The PDK used here is IHP SG13G2 with a modified .lib file: the timing, capacitance and power values were changed, while the .lef, .gds and wire RC files are unchanged. All results below are for the modified .lib, and differ from what the original PDK gives.

<file path="config.mk">
export PLATFORM = ihp-sg13g2
export DESIGN_NAME = min_max_tree_pipe
export DESIGN_NICKNAME = d
export VERILOG_FILES = /design/src/rtl/fuzzy_cmp_pkg.sv /design/src/rtl/min_max_cell.sv /design/src/rtl/min_max_tree_pipe.sv
export SDC_FILE = /design/constraint.sdc
export NUM_CORES = 1
export LEC_CHECK = 0
export BUFFER_PORTS_ARGS = -buffer_cell sg13g2_buf_2
export CORE_ASPECT_RATIO = 1.4
export CORE_MARGIN = 17
export CORE_UTILIZATION = 55
export CTS_BUF_LIST = sg13g2_buf_16
export DETAILED_ROUTE_END_ITERATION = 7
export HOLD_SLACK_MARGIN = 0.08
export LIB_FILES = /design/modified/sg13g2_stdcell_typ_1p20V_25C.lib
export PLACE_DENSITY = 0.75
export SETUP_SLACK_MARGIN = 0.1
export SYNTH_ARGS = -nofsm -noshare
export SYNTH_HDL_FRONTEND = slang
export SYNTH_SLANG_ARGS = --single-unit
</file>
<file path="constraint.sdc">
create_clock -name clock -period 1.5 [get_ports clock]
set_clock_uncertainty 0.05 [all_clocks]
set_input_delay 0.075 -clock clock [delete_from_list [all_inputs] [get_ports clock]]
set_output_delay 0.075 -clock clock [all_outputs]
set_load 0.01 [all_outputs]
</file>
<file path="src/rtl/fuzzy_cmp_pkg.sv">
// Shared definitions for the fuzzy-datapath comparator blocks.
//   MODE_MIN / MODE_MAX : encoding of the per-sample min/max mode bit.
//   clog2               : ceiling log2, used to size index width and tree depth.
//   level_count         : number of entries held at a given tree level.
//   reg_offset          : position of a registered level inside the flat
//                         stage-register array of min_max_tree_pipe.
// The stage-entry record {value, index, mode, valid} depends on the WIDTH
// and IDX_W of each instance. A package cannot take parameters, so each
// module that stores entries declares that record locally with this field
// order.
package fuzzy_cmp_pkg;

  localparam logic MODE_MIN = 1'b0;
  localparam logic MODE_MAX = 1'b1;

  function automatic int clog2(input int n);
    int r;
    r = 0;
    while ((1 << r) < n) r++;
    return r;
  endfunction

  // ceil(n / 2^k)
  function automatic int level_count(input int n, input int k);
    return (n + (1 << k) - 1) >> k;
  endfunction

  // Levels 1..k-1 are packed back to back, so level k starts here.
  function automatic int reg_offset(input int n, input int k);
    int off;
    off = 0;
    for (int m = 1; m < k; m++) off += level_count(n, m);
    return off;
  endfunction

endpackage

</file>
<file path="src/rtl/min_max_cell.sv">
// Combinational compare-select of two tree entries.
//   mode_i      : MODE_MIN selects the strictly smaller value, MODE_MAX the
//                 strictly larger one. The compare is unsigned.
//   a_*_i       : left (lower-index) operand; it wins every tie.
//   b_*_i       : right operand.
//   win_*_o     : value and index of the selected operand.
module min_max_cell
  import fuzzy_cmp_pkg::*;
#(
  parameter int WIDTH = 3,
  parameter int IDX_W = 3
) (
  input  logic             mode_i,
  input  logic [WIDTH-1:0] a_value_i,
  input  logic [IDX_W-1:0] a_index_i,
  input  logic [WIDTH-1:0] b_value_i,
  input  logic [IDX_W-1:0] b_index_i,
  output logic [WIDTH-1:0] win_value_o,
  output logic [IDX_W-1:0] win_index_o
);

  logic b_wins;

  // Only a strict improvement lets b win, which gives the tie to a.
  always_comb begin
    b_wins = 1'b0;
    case (mode_i)
      MODE_MIN: b_wins = (b_value_i < a_value_i);
      MODE_MAX: b_wins = (b_value_i > a_value_i);
      default:  b_wins = 1'b0;
    endcase
  end

  assign win_value_o = b_wins ? b_value_i : a_value_i;
  assign win_index_o = b_wins ? b_index_i : a_index_i;

endmodule

</file>
<file path="src/rtl/min_max_tree_pipe.sv">
// Pipelined balanced binary min/max reduction of NUM_INPUTS unsigned operands.
//   clock, reset  : system clock; synchronous active-high reset clears every
//                   stage register. Reset has priority over io_start.
//   io_start      : advance enable. While low, every stage holds.
//   io_in_valid   : marks io_inputs as a real sample on an advancing cycle.
//   io_maxMin     : per-sample mode (0 = min, 1 = max).
//   io_inputs     : packed operands; operand i is io_inputs[i*WIDTH +: WIDTH].
//   io_result     : selected min or max value.
//   io_index      : lowest index among equal extrema.
//   io_out_valid  : the output stage holds a completed sample.
//   io_busy       : OR of all stage valid bits.
// Flow control: there is no back-pressure. A sample is accepted on every
// cycle with io_start=1. It is a real sample when io_in_valid=1 and a bubble
// otherwise. It leaves LEVELS advancing cycles later with io_out_valid set,
// and io_out_valid stays set for as long as the output stage holds it.
module min_max_tree_pipe
  import fuzzy_cmp_pkg::*;
#(
  parameter int NUM_INPUTS = 5,
  parameter int WIDTH      = 3
) (
  input  logic                              clock,
  input  logic                              reset,
  input  logic                              io_start,
  input  logic                              io_in_valid,
  input  logic                              io_maxMin,
  input  logic [NUM_INPUTS*WIDTH-1:0]       io_inputs,
  output logic [WIDTH-1:0]                  io_result,
  output logic [clog2(NUM_INPUTS)-1:0]      io_index,
  output logic                              io_out_valid,
  output logic                              io_busy
);

  localparam int IDX_W   = clog2(NUM_INPUTS);
  localparam int LEVELS  = clog2(NUM_INPUTS);
  // All registered levels 1..LEVELS, flattened into one array.
  localparam int REG_TOT = reg_offset(NUM_INPUTS, LEVELS + 1);

  typedef struct packed {
    logic [WIDTH-1:0] value;
    logic [IDX_W-1:0] index;
    logic             mode;
    logic             valid;
  } entry_t;

  // Level 0 is the unregistered input sample.
  entry_t in_ent [NUM_INPUTS];
  entry_t node_q [REG_TOT];

  for (genvar i = 0; i < NUM_INPUTS; i++) begin : g_in
    assign in_ent[i].value = io_inputs[i*WIDTH +: WIDTH];
    assign in_ent[i].index = IDX_W'(i);
    assign in_ent[i].mode  = io_maxMin;
    assign in_ent[i].valid = io_in_valid;
  end

  for (genvar k = 1; k <= LEVELS; k++) begin : g_lvl
    localparam int CNT  = level_count(NUM_INPUTS, k);
    localparam int PCNT = level_count(NUM_INPUTS, k - 1);
    localparam int OFF  = reg_offset(NUM_INPUTS, k);
    localparam int POFF = reg_offset(NUM_INPUTS, k - 1);

    for (genvar j = 0; j < CNT; j++) begin : g_ent
      entry_t left;
      entry_t node_d;

      if (k == 1) begin : g_left_in
        assign left = in_ent[2*j];
      end else begin : g_left_reg
        assign left = node_q[POFF + 2*j];
      end

      if (2*j + 1 < PCNT) begin : g_cmp
        entry_t           right;
        logic [WIDTH-1:0] win_value;
        logic [IDX_W-1:0] win_index;

        if (k == 1) begin : g_right_in
          assign right = in_ent[2*j + 1];
        end else begin : g_right_reg
          assign right = node_q[POFF + 2*j + 1];
        end

        // Every entry of a level carries the same mode and valid bits, so
        // the left entry supplies them for the next level.
        min_max_cell #(
          .WIDTH (WIDTH),
          .IDX_W (IDX_W)
        ) u_cell (
          .mode_i      (left.mode),
          .a_value_i   (left.value),
          .a_index_i   (left.index),
          .b_value_i   (right.value),
          .b_index_i   (right.index),
          .win_value_o (win_value),
          .win_index_o (win_index)
        );

        assign node_d.value = win_value;
        assign node_d.index = win_index;
        assign node_d.mode  = left.mode;
        assign node_d.valid = left.valid;
      end else begin : g_pass
        // An odd last entry is only delayed, so every path has the same latency.
        assign node_d = left;
      end

      always_ff @(posedge clock) begin
        if (reset) begin
          node_q[OFF + j] <= '0;
        end else if (io_start) begin
          node_q[OFF + j] <= node_d;
        end
      end
    end
  end

  always_comb begin
    io_busy = 1'b0;
    for (int i = 0; i < REG_TOT; i++) io_busy = io_busy | node_q[i].valid;
  end

  // The last level holds exactly one entry, stored at the end of the array.
  assign io_result    = node_q[REG_TOT-1].value;
  assign io_index     = node_q[REG_TOT-1].index;
  assign io_out_valid = node_q[REG_TOT-1].valid;

endmodule

</file>
<file path="ihp-sg13g2_excerpts/config.mk">
# Some lines of ihp-sg13g2/config.mk
# A value set with ?= is a default, which the design's own settings replace.
export DONT_USE_CELLS += \
sg13g2_lgcp_1 \
sg13g2_sighold \
sg13g2_slgcp_1 \
sg13g2_dfrbp_2
export IO_PLACER_V ?= Metal2
export IO_PLACER_H ?= Metal3
export MIN_ROUTING_LAYER    ?= Metal2
export MAX_ROUTING_LAYER    ?= Metal5
</file>
<file path="ihp-sg13g2_excerpts/tech.lef">
# Some lines of ihp-sg13g2/lef/sg13g2_tech.lef
LAYER Metal2
  TYPE ROUTING ;
  DIRECTION VERTICAL ;
  PITCH 0.48 ;
  WIDTH 0.20 ;
END Metal2
LAYER Metal3
  TYPE ROUTING ;
  DIRECTION HORIZONTAL ;
  PITCH 0.42 ;
  WIDTH 0.20 ;
END Metal3
LAYER Metal4
  TYPE ROUTING ;
  DIRECTION VERTICAL ;
  PITCH 0.48 ;
  WIDTH 0.20 ;
END Metal4
LAYER Metal5
  TYPE ROUTING ;
  DIRECTION HORIZONTAL ;
  PITCH 0.42 ;
  WIDTH 0.20 ;
END Metal5
# Some lines of ihp-sg13g2/lef/sg13g2_stdcell.lef
SITE CoreSite
  CLASS CORE ;
  SIZE 0.48 BY 3.78 ;
END CoreSite
</file>
<file path="ihp-sg13g2_excerpts/setRC.tcl">
# Some lines of ihp-sg13g2/setRC.tcl
# Resistance in kohm and capacitance in pF, per um of wire. Final timing uses extracted values instead.
set_layer_rc -layer Metal2 -resistance 2.53519E-03 -capacitance 1.69121E-04
set_layer_rc -layer Metal3 -resistance 1.54329E-03 -capacitance 1.82832E-04
set_layer_rc -layer Metal4 -resistance 6.31424E-04 -capacitance 1.66454E-04
set_layer_rc -layer Metal5 -resistance 6.84051E-04 -capacitance 8.57431E-05
set_wire_rc -signal -resistance 2.07259E-03 -capacitance 1.73072E-04
set_wire_rc -clock -resistance 2.48603E-03 -capacitance 1.44812E-04
</file>
<file path="ihp-sg13g2_excerpts/modified/cells.lib">
/* modified .lib (not the original values) */
/* An excerpt, not the whole library; the values are the modified ones that the flow read. It holds,
   for a selection of cell families, the type with the most instances after synthesis of the first
   run. Some cells of the worst setup path after synthesis of the first run are included. Delay
   tables are given for some arcs of that path, cut to the rows and columns near its slews and
   loads. Of an arc's conditions, only those that set its delay on the path are kept. Further tables
   are examples, with their first few index points only. Everything else is left out. */
/* /design/modified/sg13g2_stdcell_typ_1p20V_25C.lib (modified) */
library (sg13g2_stdcell_typ_1p20V_25C) {
  delay_model : table_lookup;
  capacitive_load_unit (1,pf);
  leakage_power_unit : "1pW";
  time_unit : "1ns";
  voltage_unit : "1V";
  nom_voltage : 1.2;
  power_lut_template (POWER_7x7ds1) {
    variable_1 : input_transition_time;
    variable_2 : total_output_net_capacitance;
  }
  lu_table_template (TIMING_DELAY_7x7ds1) {
    variable_1 : input_net_transition;
    variable_2 : total_output_net_capacitance;
  }
  power_lut_template (passive_POWER_7x1ds1) {
    variable_1 : input_transition_time;
  }
  cell (sg13g2_a21oi_1) {
    area : 9.072;
    cell_leakage_power : 143.096;
    pin (Y) {
      direction : "output";
      function : "!((A1*A2)+B1)";
      internal_power () {
        related_pin : "B1";
        rise_power (POWER_7x7ds1) {
          index_1 ("0.0186, 0.0966, 0.174");
          index_2 ("0.001, 0.0234");
          values ( \
            "0.00262369, 0.00314717", \
            "0.00255414, 0.00285601", \
            "0.00273431, 0.00276645" \
          );
        }
      }
    }
    pin (A1) {
      direction : "input";
      capacitance : 0.00310434;
    }
    pin (A2) {
      direction : "input";
      capacitance : 0.00314097;
    }
    pin (B1) {
      direction : "input";
      capacitance : 0.00296464;
    }
  }
  cell (sg13g2_a221oi_1) {
    area : 14.5152;
    pin (Y) {
      direction : "output";
      function : "!((A1*A2)+(B1*B2)+C1)";
      timing () {
        related_pin : "A2";
        timing_sense : negative_unate;
        timing_type : combinational;
        when : "(A1 * B1 * !B2 * !C1)";
        cell_rise (TIMING_DELAY_7x7ds1) {
          index_1 ("0.0186, 0.0966");
          index_2 ("0.001, 0.0234, 0.039");
          values ( \
            "0.135228, 0.362838, 0.51928", \
            "0.169732, 0.398775, 0.555454" \
          );
        }
      }
      timing () {
        related_pin : "B1";
        timing_sense : negative_unate;
        timing_type : combinational;
        when : "(A1 * !A2 * B2 * !C1)";
        cell_rise (TIMING_DELAY_7x7ds1) {
          index_1 ("0.0186, 0.0966, 0.174");
          index_2 ("0.001, 0.0234");
          values ( \
            "0.108797, 0.337704", \
            "0.1392, 0.371583", \
            "0.161408, 0.401185" \
          );
        }
      }
    }
    pin (A1) {
      direction : "input";
      capacitance : 0.00305555;
    }
    pin (A2) {
      direction : "input";
      capacitance : 0.00309254;
    }
    pin (B1) {
      direction : "input";
      capacitance : 0.00301227;
    }
    pin (B2) {
      direction : "input";
      capacitance : 0.00311121;
    }
    pin (C1) {
      direction : "input";
      capacitance : 0.00294158;
    }
  }
  cell (sg13g2_and2_1) {
    area : 9.072;
    cell_leakage_power : 166.508;
    pin (X) {
      direction : "output";
      function : "(A*B)";
      timing () {
        related_pin : "A";
        timing_sense : positive_unate;
        timing_type : combinational;
        cell_rise (TIMING_DELAY_7x7ds1) {
          index_1 ("0.0186, 0.0966, 0.174");
          index_2 ("0.001, 0.0234");
          values ( \
            "0.0643086, 0.13103", \
            "0.0955326, 0.163198", \
            "0.116023, 0.184489" \
          );
        }
      }
    }
    pin (A) {
      direction : "input";
      capacitance : 0.00226288;
    }
    pin (B) {
      direction : "input";
      capacitance : 0.00225715;
    }
  }
  cell (sg13g2_buf_1) {
    area : 7.2576;
    cell_leakage_power : 132.38;
    pin (X) {
      direction : "output";
      function : "A";
      timing () {
        related_pin : "A";
        timing_sense : positive_unate;
        timing_type : combinational;
        cell_rise (TIMING_DELAY_7x7ds1) {
          index_1 ("0.0186, 0.0966");
          index_2 ("0.001, 0.0234, 0.039");
          values ( \
            "0.0452278, 0.104937, 0.144591", \
            "0.0755066, 0.135797, 0.175516" \
          );
        }
      }
    }
    pin (A) {
      direction : "input";
      capacitance : 0.00208232;
    }
  }
  cell (sg13g2_dfrbpq_1) {
    area : 48.9888;
    cell_leakage_power : 949.56;
    pin (Q) {
      direction : "output";
      function : "IQ";
      timing () {
        related_pin : "CLK";
        timing_sense : non_unate;
        timing_type : rising_edge;
        cell_rise (TIMING_DELAY_7x7ds1) {
          index_1 ("0.0186, 0.0966");
          index_2 ("0.001, 0.0234");
          values ( \
            "0.134428, 0.190538", \
            "0.166739, 0.223344" \
          );
        }
      }
    }
    pin (CLK) {
      direction : "input";
      capacitance : 0.00246502;
      internal_power () {
        rise_power (passive_POWER_7x1ds1) {
          index_1 ("0.0186, 0.0966");
          values ( \
            "0.00961072, 0.00927463" \
          );
        }
      }
    }
    pin (D) {
      direction : "input";
      capacitance : 0.00126346;
    }
    pin (RESET_B) {
      direction : "input";
      capacitance : 0.00452713;
    }
    ff (IQ,IQN) {
      clear : "RESET_B'";
      clocked_on : "CLK";
      next_state : "D";
    }
  }
  cell (sg13g2_inv_1) {
    area : 5.4432;
    cell_leakage_power : 98.285;
    pin (Y) {
      direction : "output";
      function : "!(A)";
      timing () {
        related_pin : "A";
        timing_sense : negative_unate;
        timing_type : combinational;
        cell_rise (TIMING_DELAY_7x7ds1) {
          index_1 ("0.0186, 0.0966, 0.174");
          index_2 ("0.001, 0.0234");
          values ( \
            "0.0201534, 0.083199", \
            "0.0390367, 0.124831", \
            "0.0484701, 0.157809" \
          );
        }
      }
    }
    pin (A) {
      direction : "input";
      capacitance : 0.00252336;
    }
  }
  cell (sg13g2_mux2_1) {
    area : 18.144;
    cell_leakage_power : 450.8;
    pin (X) {
      direction : "output";
      function : "(!S*A0)+(S*A1)";
      timing () {
        related_pin : "S";
        timing_sense : negative_unate;
        timing_type : combinational;
        when : "(A0 * !A1)";
        cell_fall (TIMING_DELAY_7x7ds1) {
          index_1 ("0.0966, 0.174, 0.3294");
          index_2 ("0.001, 0.0234");
          values ( \
            "0.142753, 0.197538", \
            "0.160411, 0.215097", \
            "0.185739, 0.240503" \
          );
        }
      }
      internal_power () {
        related_pin : "S";
        rise_power (POWER_7x7ds1) {
          index_1 ("0.0186, 0.0966");
          index_2 ("0.001, 0.0234, 0.039");
          values ( \
            "0.0114367, 0.0119163, 0.0119509", \
            "0.0113216, 0.0117769, 0.0118505" \
          );
        }
      }
    }
    pin (A0) {
      direction : "input";
      capacitance : 0.00330885;
    }
    pin (A1) {
      direction : "input";
      capacitance : 0.00343269;
    }
    pin (S) {
      direction : "input";
      capacitance : 0.00600987;
    }
  }
  cell (sg13g2_nand2_1) {
    area : 7.2576;
    cell_leakage_power : 99.9321;
    pin (Y) {
      direction : "output";
      function : "!(A*B)";
    }
    pin (A) {
      direction : "input";
      capacitance : 0.00305909;
    }
    pin (B) {
      direction : "input";
      capacitance : 0.00315681;
    }
  }
  cell (sg13g2_nand2b_2) {
    area : 14.5152;
    pin (Y) {
      direction : "output";
      function : "!(!A_N*B)";
      timing () {
        related_pin : "A_N";
        timing_sense : positive_unate;
        timing_type : combinational;
        cell_rise (TIMING_DELAY_7x7ds1) {
          index_1 ("0.0186, 0.0966");
          index_2 ("0.001, 0.0468");
          values ( \
            "0.0787645, 0.158027", \
            "0.124484, 0.204476" \
          );
        }
      }
    }
    pin (A_N) {
      direction : "input";
      capacitance : 0.00233166;
    }
    pin (B) {
      direction : "input";
      capacitance : 0.0059526;
    }
  }
  cell (sg13g2_nor2_1) {
    area : 7.2576;
    cell_leakage_power : 131.848;
    pin (Y) {
      direction : "output";
      function : "!(A+B)";
      timing () {
        related_pin : "A";
        timing_sense : negative_unate;
        timing_type : combinational;
        cell_rise (TIMING_DELAY_7x7ds1) {
          index_1 ("0.0186, 0.0966, 0.174");
          index_2 ("0.001, 0.0234");
          values ( \
            "0.0453037, 0.18675", \
            "0.0708594, 0.220363", \
            "0.0847454, 0.249692" \
          );
        }
      }
    }
    pin (A) {
      direction : "input";
      capacitance : 0.00331434;
    }
    pin (B) {
      direction : "input";
      capacitance : 0.00318178;
    }
  }
  cell (sg13g2_o21ai_1) {
    area : 9.072;
    cell_leakage_power : 149.435;
    pin (Y) {
      direction : "output";
      function : "!((A1+A2)*B1)";
      timing () {
        related_pin : "A1";
        timing_sense : negative_unate;
        timing_type : combinational;
        cell_rise (TIMING_DELAY_7x7ds1) {
          index_1 ("0.0186, 0.0966");
          index_2 ("0.001, 0.0234");
          values ( \
            "0.05481, 0.183374", \
            "0.0781856, 0.209946" \
          );
        }
      }
    }
    pin (A1) {
      direction : "input";
      capacitance : 0.00289953;
    }
    pin (A2) {
      direction : "input";
      capacitance : 0.00287292;
    }
    pin (B1) {
      direction : "input";
      capacitance : 0.00276028;
    }
  }
  cell (sg13g2_or2_1) {
    area : 9.072;
    cell_leakage_power : 153.959;
    pin (X) {
      direction : "output";
      function : "(A+B)";
      timing () {
        related_pin : "A";
        timing_sense : positive_unate;
        timing_type : combinational;
        cell_rise (TIMING_DELAY_7x7ds1) {
          index_1 ("0.0186, 0.0966, 0.174");
          index_2 ("0.001, 0.0234");
          values ( \
            "0.0563667, 0.122341", \
            "0.0935304, 0.160028", \
            "0.117497, 0.184864" \
          );
        }
      }
    }
    pin (A) {
      direction : "input";
      capacitance : 0.0029625;
    }
    pin (B) {
      direction : "input";
      capacitance : 0.00275654;
    }
  }
  cell (sg13g2_tiehi) {
    area : 7.2576;
    cell_leakage_power : 123.1;
    pin (L_HI) {
      direction : "output";
      function : "1";
    }
  }
}
</file>
Results with the modified .lib:
# Use of the excerpt's cells after synthesis of the first run

Instances and area:

| library cell                  | number | total area (sq um) |
|---|---|---|
| nand2_1                       | 34     | 246.8 |
| a21oi_1                       | 33     | 299.4 |
| dfrbpq_1                      | 32     | 1,567.6 |
| o21ai_1                       | 24     | 217.7 |
| inv_1                         | 21     | 114.3 |
| mux2_1                        | 14     | 254.0 |
| a221oi_1                      | 14     | 203.2 |
| nor2_1                        | 11     | 79.8 |
| buf_1                         | 9      | 65.3 |
| or2_1                         | 4      | 36.3 |
| and2_1                        | 3      | 27.2 |
| nand2b_2                      | 2      | 29.0 |
| tiehi                         | 1      | 7.3 |
| types not in the excerpt (14) | 41     | 433.6 |
| total                         | 243    | 3,581.6 |

# Slew, load and delay along the worst setup path after synthesis of the first run

OpenSTA, ideal clock, no wires.

Kind: register to register
Launch clock arrival: 0.0000 ns

Arcs:

| library cell | arc      | edge in and out | slew at the input (ns) | fanout | load (pF) | arc delay (ns) | output arrival (ns) |
|---|---|---|---|---|---|---|---|
| dfrbpq_1     | CLK to Q | rise to rise    | 0.0000                 | 6      | 0.0171    | 0.1670         | 0.1670 |
| nand2b_2     | A_N to Y | rise to rise    | 0.0679                 | 2      | 0.0096    | 0.1227         | 0.2897 |
| a21oi_2      | A2 to Y  | rise to fall    | 0.0452                 | 1      | 0.0030    | 0.0624         | 0.3521 |
| a221oi_1     | A2 to Y  | fall to rise    | 0.0365                 | 3      | 0.0156    | 0.2917         | 0.6438 |
| mux2_1       | S to X   | rise to fall    | 0.2975                 | 1      | 0.0030    | 0.1855         | 0.8293 |
| a221oi_1     | B1 to Y  | fall to rise    | 0.0296                 | 1      | 0.0012    | 0.1157         | 0.9450 |

Data arrival time: 0.9450 ns
Required time: 1.3285 ns
Slack: 0.3835 ns

Results with the modified .lib:
==> out/results.txt, run 1 <==
Std-Cell Rows - 24
switch share - 15.6%
DP Area - 4050 sq um
drc violations - 0
design area - 4540 sq um
vias per inst - 5.75
setup_tns - 0 ns
Tightest Hold Check Type - in2reg
DR vias - 1822
R2R Path Start - node_q[0][7]
Final setup viols - 0
Final GP Congestion - 0.475
Sw Pwr - 0.433 mW
total wire length - 6.40 mm
max reg flops - 32
final core utilization - 73.9%
Static Leak - 230 nW
Congestion Overflow GR - 0
HP Start - io_inputs[2]
CTS tree - done
distinct cell type count after synthesis - 27
Critical Path End Type - flip-flop
final setup margin - 0.275 ns
critical path fanouts, max - 7
Post-CTS Hold Buffers - 5
worst path required time - 1.46 ns
max-cap check violation count - 0
combinational power share - 10.4%
Worst-Skew Late Latency - 0.14 ns
vias in the first global route - 1724
initial antenna violation count - 0
Setup crit start - node_q[0][7]
unrepaired setup endpoints after global routing - no
Final Max Slew Viols - 0
Place WS - 0.277 ns
Slew Limit Headroom - 86.5%
HPWL Detailed - 4.95 mm
status - finished, final reports clean
Mapped Avg Cell Area - 14.7 sq um
P_int - 2.33 mW
flops & latches, synth - 32
Layout area overhead - 26.6%
worst path cell trace - nor2b_2 > nor2_1 > a221oi_1 > mux2_1 > a221oi_1
Reg power frac - 39.2%
CP startpoint kind - flip-flop
Starting DRT DRC Count - 97
Clk network pwr share - 50.4%
Bufs and invs on worst path - 0
DR WL/cell - 20.2 um
nets - 339
all-layer global routing usage - 7.15%
Max clock buf depth - 2
Crit Path Class - reg2reg
overall power - 2.77 mW
clk sinks - 32
antenna cells - 0
Slew @ Worst Pin - 0.338 ns
largest register by flop count - node_q
Clk pin slew, worst setup/hold paths - 0.02 ns
IO Port Bufs - 27
Synth Warn # - 1
Crit path largest cell delay - 0.29 ns
CTS Root Cell - buf_16
delay-heaviest family, CP - compound AO/OA/AOI/OAI gates
full die area - 13200 sq um
post-cts gate resize count - 0
biggest regs - node_q (32)
synthesized area - 3580 sq um
initial core utilization - 58.3%
postcts setup bufs - 0
Final Hold Viols - 0
Mapped Cells - 243
max-fanout violation count - 0
Core ar. - 6140 sq um
pwr dens - 610 nW/um^2
DRT Pass-1 Iters - 4
Post-DRT Antenna Nets - 0
first-pass GRT wire length - 10.4 mm
# Taps - 0
cell mode on critical path - a221oi_1
crit path time final - 1.23 ns
Die X - 102 um
sequential fraction of the synthesis area - 43.8%
H-tree levels - 3
largest net degree at the start of global routing - 9
fin crit share - 81.7%
FMAX - 0.816 GHz
critical path's slowest cell - a221oi_1
Ports - 28
VDD IR max - 2790 uV
Num CTS Buffers - 9
layout cell share with drive strength beyond 1 - 13.2%
CP arrival - 1.19 ns
die height - 129 um
-- stage by stage --
step | hold WS [ns] | instances
after global placement | 0.183 | 303
after detailed placement | 0.185 | 303
after floorplan | 0.126 | 274
after CTS | 0.0931 | 317
after global routing | 0.105 | 317
final | 0.0987 | 317
-- area by class of cell --
class                      instances  area [sq um]
fill                             296          1600
inverter                          21           114
tie                               32           232
sequential                        32          1570
multi-input combinational        177          1790
timing repair buffer              46           428
clock buffer                       9           408
-- power by group through the flow --
stage          combinational, mW  clock (mW)  sequential [mW]
2_1_floorplan              0.212           0             1.08
3_3_place_gp               0.274           0             1.09
3_5_place_dp               0.276           0             1.09
4_1_cts                    0.288        1.41             1.08
5_1_grt                    0.318        1.44             1.09
6_report                   0.289        1.39             1.08
-- worst register-to-register path, stage delays in order, from the launching register on --
cell	delay, ns
dfrbpq_1	0.21
nor2b_2	0.17
nor2_1	0.06
a221oi_1	0.29
mux2_1	0.19
a221oi_1	0.13
-- Yosys cell counts --
master    instances  area, sq um
nand2_1          34          247
a21oi_1          33          299
dfrbpq_1         32         1570
o21ai_1          24          218
inv_1            21          114
a221oi_1         14          203
mux2_1           14          254
nand2b_1         13          118
nor2_1           11         79.8
buf_1             9         65.3
nor2b_1           7         63.5
or2_1             4         36.3
a21o_1            3         38.1
and2_1            3         27.2
nand3_1           3         27.2
a22oi_1           2         21.7
buf_2             2         18.1
nand2b_2          2         29.0
nor3_1            2         18.1
nor4_1            2         21.8
or3_1             2         25.4
a21oi_2           1         14.5
buf_8             1         23.6
mux2_2            1         20.0
nor2_2            1         10.9
nor2b_2           1         12.7
tiehi             1         7.26
-- cell families after synthesis --
| family | after synthesis | synth area share [%] |
|---|---|---|
| AOI/OAI and AO/OA | 77 | 22.2 |
| buffers and inverters | 33 | 6.18 |
| DFF | 32 | 43.8 |
| muxes | 15 | 7.65 |
| other | 1 | 0.203 |
| and+or+nand+nor | 85 | 20.0 |
-- layout by cell type (no fill, tap or decap) --
cell type / netlist / routed
nand2b_1: 13 / 13
a21oi_1: 33 / 33
nand2b_2: 2 / 2
a22oi_1: 2 / 2
buf_1: 9 / 14
or3_1: 2 / 2
a21o_1: 3 / 3
dfrbpq_1: 32 / 32
o21ai_1: 24 / 24
nor2b_1: 7 / 7
inv_1: 21 / 21
buf_2: 2 / 27
nor2_1: 11 / 11
mux2_1: 14 / 14
and2_1: 3 / 3
nor4_1: 2 / 2
a221oi_1: 14 / 14
nor3_1: 2 / 2
nand2_1: 34 / 34
dlygate4sd3_1: 0 / 5
buf_16: 0 / 9
nor2_2: 1 / 1
tiehi: 1 / 32
nor2b_2: 1 / 1
a21oi_2: 1 / 1
or2_1: 4 / 4
nand3_1: 3 / 3
mux2_2: 1 / 1
-- final timing paths --
check	end	slack (ns)	cells past startpoint
max reg2reg	node_q[1][13]	0.27	5
min	node_q[0][7]	0.1	3
min reg2reg	node_q[1][11]	0.20	2
max	node_q[1][13]	0.27	5
-- layer usage --
layer	GRT usage, %	share of wire [%]	vias up	wire length [um]
Metal1	-	-	988	-
Metal2	22.8	60	780	3860
Metal5	0	0	-	0
Metal3	8.23	34	54	2200
Metal4	0.0779	5.2	0	335
Power figures use the tool's default switching activity.
==> run 2, diff against run 1 <==
clock period = 1.26 ns   (was 1.5 ns; I/O delays follow)
Results with the modified .lib:
==> out/results.txt, run 2 (same netlist as run 1, synthesis figures left out) <==
Post-DRT Antenna Nets - 0 (unchanged)
Slew @ Worst Pin - 0.220 ns (was 0.338 ns)
design area - 4630 sq um (was 4540 sq um)
Non-Filler Instances - 326 (was 317)
H-tree levels - 3 (unchanged)
largest register by flop count - node_q (unchanged)
# Taps - 0 (unchanged)
CTS tree - done (unchanged)
VDD IR max - 11700 uV (was 2790 uV)
vias per inst - 5.84 (was 5.75)
Tightest Hold Check Type - in2reg (unchanged)
Final setup viols - 0 (unchanged)
Metal3 global-route usage - 9.04% (was 8.23%)
R2R Path Start - node_q[0][5] (was node_q[0][7])
setup_tns - 0 ns (unchanged)
overall power - 3.32 mW (was 2.77 mW)
critical path fanouts, max - 6 (was 7)
Bufs and invs on worst path - 1 (was 0)
DR WL/cell - 20.4 um (was 20.2 um)
max-cap check violation count - 0 (unchanged)
Final GP Congestion - 0.475 (about the same)
RR Endpoint - node_q[1][10] (was node_q[1][13])
biggest regs - node_q (32) (unchanged)
initial antenna violation count - 0 (unchanged)
FMAX - 0.897 GHz (was 0.816 GHz)
commonest non-fill, non-tap cell in the layout - nand2_1 (unchanged)
setup slack, reg-to-reg - 0.15 ns (was 0.27 ns)
DRT Pass-1 Iters - 4 (unchanged)
Setup crit start - node_q[0][5] (was node_q[0][7])
status - finished, final reports clean (unchanged)
first-pass GRT wire length - 10.9 mm (was 10.4 mm)
vias in the first global route - 1848 (was 1724)
Final Max Slew Viols - 0 (unchanged)
initial core utilization - 58.3% (unchanged)
max reg flops - 32 (unchanged)
Final Hold Viols - 0 (unchanged)
Inst Count DP - 306 (was 303)
final core utilization - 75.4% (was 73.9%)
crit path time final - 1.11 ns (was 1.23 ns)
HPWL Detailed - 5.07 mm (was 4.95 mm)
layout cell share with drive strength beyond 1 - 15.0% (was 13.2%)
Crit path largest cell delay - 0.18 ns (was 0.29 ns)
Clk pin slew, worst setup/hold paths - 0.02 ns (about the same)
Std-Cell Rows - 24 (unchanged)
commonest non-fill, non-tap cells in the layout - nand2_1, a21oi_1, tiehi (was nand2_1, a21oi_1, dfrbpq_1, tiehi, buf_2)
Starting DRT DRC Count - 148 (was 97)
CP arrival - 1.08 ns (was 1.19 ns)
CTS Root Cell - buf_16 (unchanged)
Crit path depth - 6 (was 5)
Num CTS Buffers - 9 (unchanged)
max-fanout violation count - 0 (unchanged)
total wire length - 6.64 mm (was 6.40 mm)
CP startpoint kind - flip-flop (unchanged)
all-layer global routing usage - 7.60% (was 7.15%)
worst path cell trace - nand2b_2 > a21oi_2 > a221oi_1 > buf_2 > mux2_1 > a221oi_1 (was nor2b_2 > nor2_1 > a221oi_1 > mux2_1 > a221oi_1)
Critical Path End Type - flip-flop (unchanged)
HP Start - io_maxMin (was io_inputs[2])
die height - 129 um (unchanged)
largest net degree at the start of global routing - 9 (unchanged)
end point of the critical path - node_q[1][10] (was node_q[1][13])
Core ar. - 6140 sq um (unchanged)
fin crit share - 88.4% (was 81.7%)
most used routing layer - Metal2 (unchanged)
pwr dens - 717 nW/um^2 (was 610 nW/um^2)
DR vias - 1903 (was 1822)
Congestion Overflow GR - 0 (unchanged)
DP Area - 4070 sq um (was 4050 sq um)
nets - 348 (was 339)
Slew Limit Headroom - 91.2% (was 86.5%)
Static Leak - 216 nW (was 230 nW)
Metal4 usage - 0.740% (was 0.0779%)
critical path's slowest cell - dfrbpq_2 (was a221oi_1)
Max clock buf depth - 2 (unchanged)
IO Port Bufs - 27 (unchanged)
unrepaired setup endpoints after global routing - yes (was no)
worst path required time - 1.22 ns (was 1.46 ns)
clk sinks - 32 (unchanged)
Worst-Skew Late Latency - 0.14 ns (about the same)
Worst R2R Path Depth - 6 (was 5)
Crit Path Class - reg2reg (unchanged)
Layout area overhead - 29.3% (was 26.6%)
Ports - 28 (unchanged)
Hold Path Cell Cnt - 3 (unchanged)
cell mode on critical path - a221oi_1 (unchanged)
full die area - 13200 sq um (unchanged)
delay-heaviest family, CP - compound AO/OA/AOI/OAI gates (unchanged)
antenna cells - 0 (unchanged)
GR Metal2 Demand/Resource - 23.2% (was 22.8%)
drc violations - 0 (unchanged)
Die X - 102 um (unchanged)
run 2: cell types whose count changed in the layout (fill, tap and decap cells not counted), sizes merged:
| cell | previous run | this run |
|---|---|---|
| buf | 50 | 58 |
| dlygate4sd3 | 5 | 6 |
run 2: worst reg2reg max path: cells and delay by family, from the launching register on:
family	cells	stage delay, ns
flip-flops	1	0.18
multiplexers	1	0.13
AO/OA/AOI/OAI	3	0.39
AND/OR/NAND/NOR	1	0.12
buffers and inverters	1	0.12
run 2: layer usage:
metal | share of wire, % | routed length, um
Metal2 | 61 | 4020
Metal3 | 34 | 2280
Metal4 | 5.0 | 335
Metal5 | 0 | 0
run 2: metrics by stage:
step           hold slack (ns)  setup WS, ns
6_report                0.0993         0.146
5_1_grt                  0.111        0.0816
4_1_cts                 0.0858         0.111
3_5_place_dp             0.163         0.117
3_3_place_gp             0.159         0.152
2_1_floorplan            0.114         0.143
run 2: layout make-up:
type	instances	area, sq um
multi-input cells	177	1800
flip-flops and latches	32	1570
fillers	296	1510
repair buffers	55	506
clock buffers	9	408
tie cells	32	232
inverters	21	114
run 2: worst min path at each step:
| stage | end | slack, ns |
|---|---|---|
| finish | node_q[0][7] | 0.1 |
| global route | node_q[0][7] | 0.11 |
| CTS | node_q[0][7] | 0.09 |
| detailed placement | node_q[1][6] | 0.16 |
| global placement | node_q[2][4] | 0.16 |
| floorplan | node_q[0][15] | 0.11 |
run 2: power by group:
part,internal (mW),switching [mW]
clock,1.33,0.329
combinational,0.200,0.166
sequential,1.26,0.0328
run 2: timing repair:
item	4_1_cts	5_1_grt
gates resized for setup	2	5
hold buffers	6	0
setup buffers	0	5
hold endpoints to repair	6	0
setup endpoints to repair	1	6
pin swaps	0	2
==> run 3, diff against run 2 <==
PLACE_DENSITY = not set   (was 0.75)
PLACE_DENSITY_LB_ADDON = 0.12   (was not set)
Results with the modified .lib:
==> out/results.txt, run 3 (same netlist as run 1, synthesis figures left out) <==
delay-heaviest family, CP - compound AO/OA/AOI/OAI gates (unchanged)
critical path fanouts, max - 7 (was 6)
Final GP Congestion - 0.492 (was 0.475)
Slew Limit Headroom - 91.4% (was 91.2%)
unrepaired setup endpoints after global routing - yes (unchanged)
clk sinks - 32 (unchanged)
max-cap check violation count - 0 (unchanged)
Post-DRT Antenna Nets - 0 (unchanged)
H-tree levels - 3 (unchanged)
P_int - 2.80 mW (was 2.79 mW)
Worst R2R Path Depth - 7 (was 6)
DR WL Metal3 - 2.16 mm (was 2.28 mm)
Worst-Skew Late Latency - 0.14 ns (about the same)
Clk network pwr share - 49.9% (was 50.1%)
all-layer global routing usage - 7.51% (was 7.60%)
setup_tns - 0 ns (unchanged)
die height - 129 um (unchanged)
switch share - 15.6% (was 15.9%)
Hold Path Cell Cnt - 3 (unchanged)
Tightest Hold Check Type - in2reg (unchanged)
worst path cell trace - buf_1 > nor2b_2 > nor2_1 > a221oi_1 > buf_2 > mux2_1 > a221oi_1 (was nand2b_2 > a21oi_2 > a221oi_1 > buf_2 > mux2_1 > a221oi_1)
first-pass GRT wire length - 10.6 mm (was 10.9 mm)
HPWL Detailed - 5.02 mm (was 5.07 mm)
Inst Count DP - 305 (was 306)
# Taps - 0 (unchanged)
DR vias - 1862 (was 1903)
combinational power share - 11.2% (was 11.0%)
Final Hold Viols - 0 (unchanged)
nets - 351 (was 348)
Congestion Overflow GR - 0 (unchanged)
crit path time final - 1.09 ns (was 1.11 ns)
Num CTS Buffers - 9 (unchanged)
Bufs and invs on worst path - 2 (was 1)
Ports - 28 (unchanged)
IO Port Bufs - 27 (unchanged)
Clk pin slew, worst setup/hold paths - 0.02 ns (about the same)
Crit Path Class - reg2reg (unchanged)
VDD IR max - 11900 uV (was 11700 uV)
CP arrival - 1.06 ns (was 1.08 ns)
Final Max Slew Viols - 0 (unchanged)
biggest regs - node_q (32) (unchanged)
Std-Cell Rows - 24 (unchanged)
DR WL/cell - 20.0 um (was 20.4 um)
Final setup viols - 0 (unchanged)
drc violations - 0 (unchanged)
vias per inst - 5.66 (was 5.84)
Non-Filler Instances - 329 (was 326)
DRT Pass-1 Iters - 6 (was 4)
pwr dens - 715 nW/um^2 (was 717 nW/um^2)
Static Leak - 221 nW (was 216 nW)
FMAX - 0.914 GHz (was 0.897 GHz)
critical path's slowest cell - dfrbpq_2 (unchanged)
CTS tree - done (unchanged)
Starting DRT DRC Count - 151 (was 148)
Crit path largest cell delay - 0.17 ns (was 0.18 ns)
antenna cells - 0 (unchanged)
max-fanout violation count - 0 (unchanged)
WL Metal4 - 130 um (was 335 um)
status - finished, final reports clean (unchanged)
fin crit share - 86.9% (was 88.4%)
cell mode on critical path - a221oi_1 (unchanged)
full die area - 13200 sq um (unchanged)
max reg flops - 32 (unchanged)
Layout area overhead - 29.4% (was 29.3%)
initial core utilization - 58.3% (unchanged)
commonest non-fill, non-tap cell in the layout - nand2_1 (unchanged)
Max clock buf depth - 2 (unchanged)
Critical Path End Type - flip-flop (unchanged)
vias in the first global route - 1788 (was 1848)
Slew @ Worst Pin - 0.216 ns (was 0.220 ns)
Die X - 102 um (unchanged)
Crit path depth - 7 (was 6)
layout cell share with drive strength beyond 1 - 14.6% (was 15.0%)
post-route Metal2 wirelength - 4.30 mm (was 4.02 mm)
largest register by flop count - node_q (unchanged)
filler instances - 285 (was 296)
CTS Root Cell - buf_16 (unchanged)
initial antenna violation count - 0 (unchanged)
CP startpoint kind - flip-flop (unchanged)
total wire length - 6.59 mm (was 6.64 mm)
Core ar. - 6140 sq um (unchanged)
Reg power frac - 38.9% (about the same)
largest net degree at the start of global routing - 9 (unchanged)
Sw Pwr - 0.519 mW (was 0.527 mW)
worst path required time - 1.22 ns (about the same)
commonest non-fill, non-tap cells in the layout - nand2_1, a21oi_1, tiehi (unchanged)
[run 3: changes by cell type in the layout (fill, tap and decap cells not counted)]
cell,delta
nand2b_1,+1
buf_2,+1
dlygate4sd3_1,-1
nor2_2,-1
buf_1,+3
nor2_1,+1
nand2b_2,-1
[run 3: worst paths after layout]
path | start | end | slack (ns)
worst max register to register | node_q[0][15] | node_q[1][13] | 0.17
worst min-delay path | io_inputs[2] | node_q[0][7] | 0.1
worst min register to register | node_q[1][11] | node_q[1][11] | 0.20
worst max-delay path | node_q[0][15] | node_q[1][13] | 0.17
[run 3: tightest hold or removal path, stage by stage]
cell     delay, ns
buf_2         0.06
o21ai_1       0.07
a21oi_1       0.06
[run 3: area by class of cell]
type | count | area [sq um] | area share, %
Timing Repair Buffer | 58 | 521 | 11.2
Multi-Input combinational cell | 177 | 1790 | 38.6
Inverter | 21 | 114 | 2.47
Clock buffer | 9 | 408 | 8.81
Tie cell | 32 | 232 | 5.01
Sequential cell | 32 | 1570 | 33.9
[run 3: stage by stage]
stage	cell area [sq um]	setup slack, ns	hold WS (ns)	util (%)	power, mW
detailed placement	4060	0.116	0.186	66.2	1.63
finish	4640	0.166	0.0993	75.5	3.31
global placement	4060	0.154	0.187	66.2	1.63
CTS	4550	0.110	0.0915	74.2	3.31
global route	4640	0.0638	0.108	75.5	3.42
floorplan	3810	0.143	0.114	-	1.54
[run 3: what timing repair did]
action                                  CTS  global route
setup buffers                             0            10
gates resized for setup                   0             4
endpoints found under the setup margin    0             2
hold buffers                              5             0
hold endpoints to repair                  8             0
[run 3: power groups by stage]
stage | combinational (mW) | clock, mW | sequential (mW)
after floorplan | 0.253 | 0 | 1.29
after global placement | 0.331 | 0 | 1.29
after detailed placement | 0.334 | 0 | 1.30
after CTS | 0.348 | 1.67 | 1.29
after global routing | 0.407 | 1.71 | 1.29
final | 0.371 | 1.65 | 1.29
[run 3: per-layer routing]
metal   track usage, %  part of all wire [%]
Metal2            24.4                    65
Metal3            8.25                    33
Metal4           0.195                   2.0
Metal5               0                     0
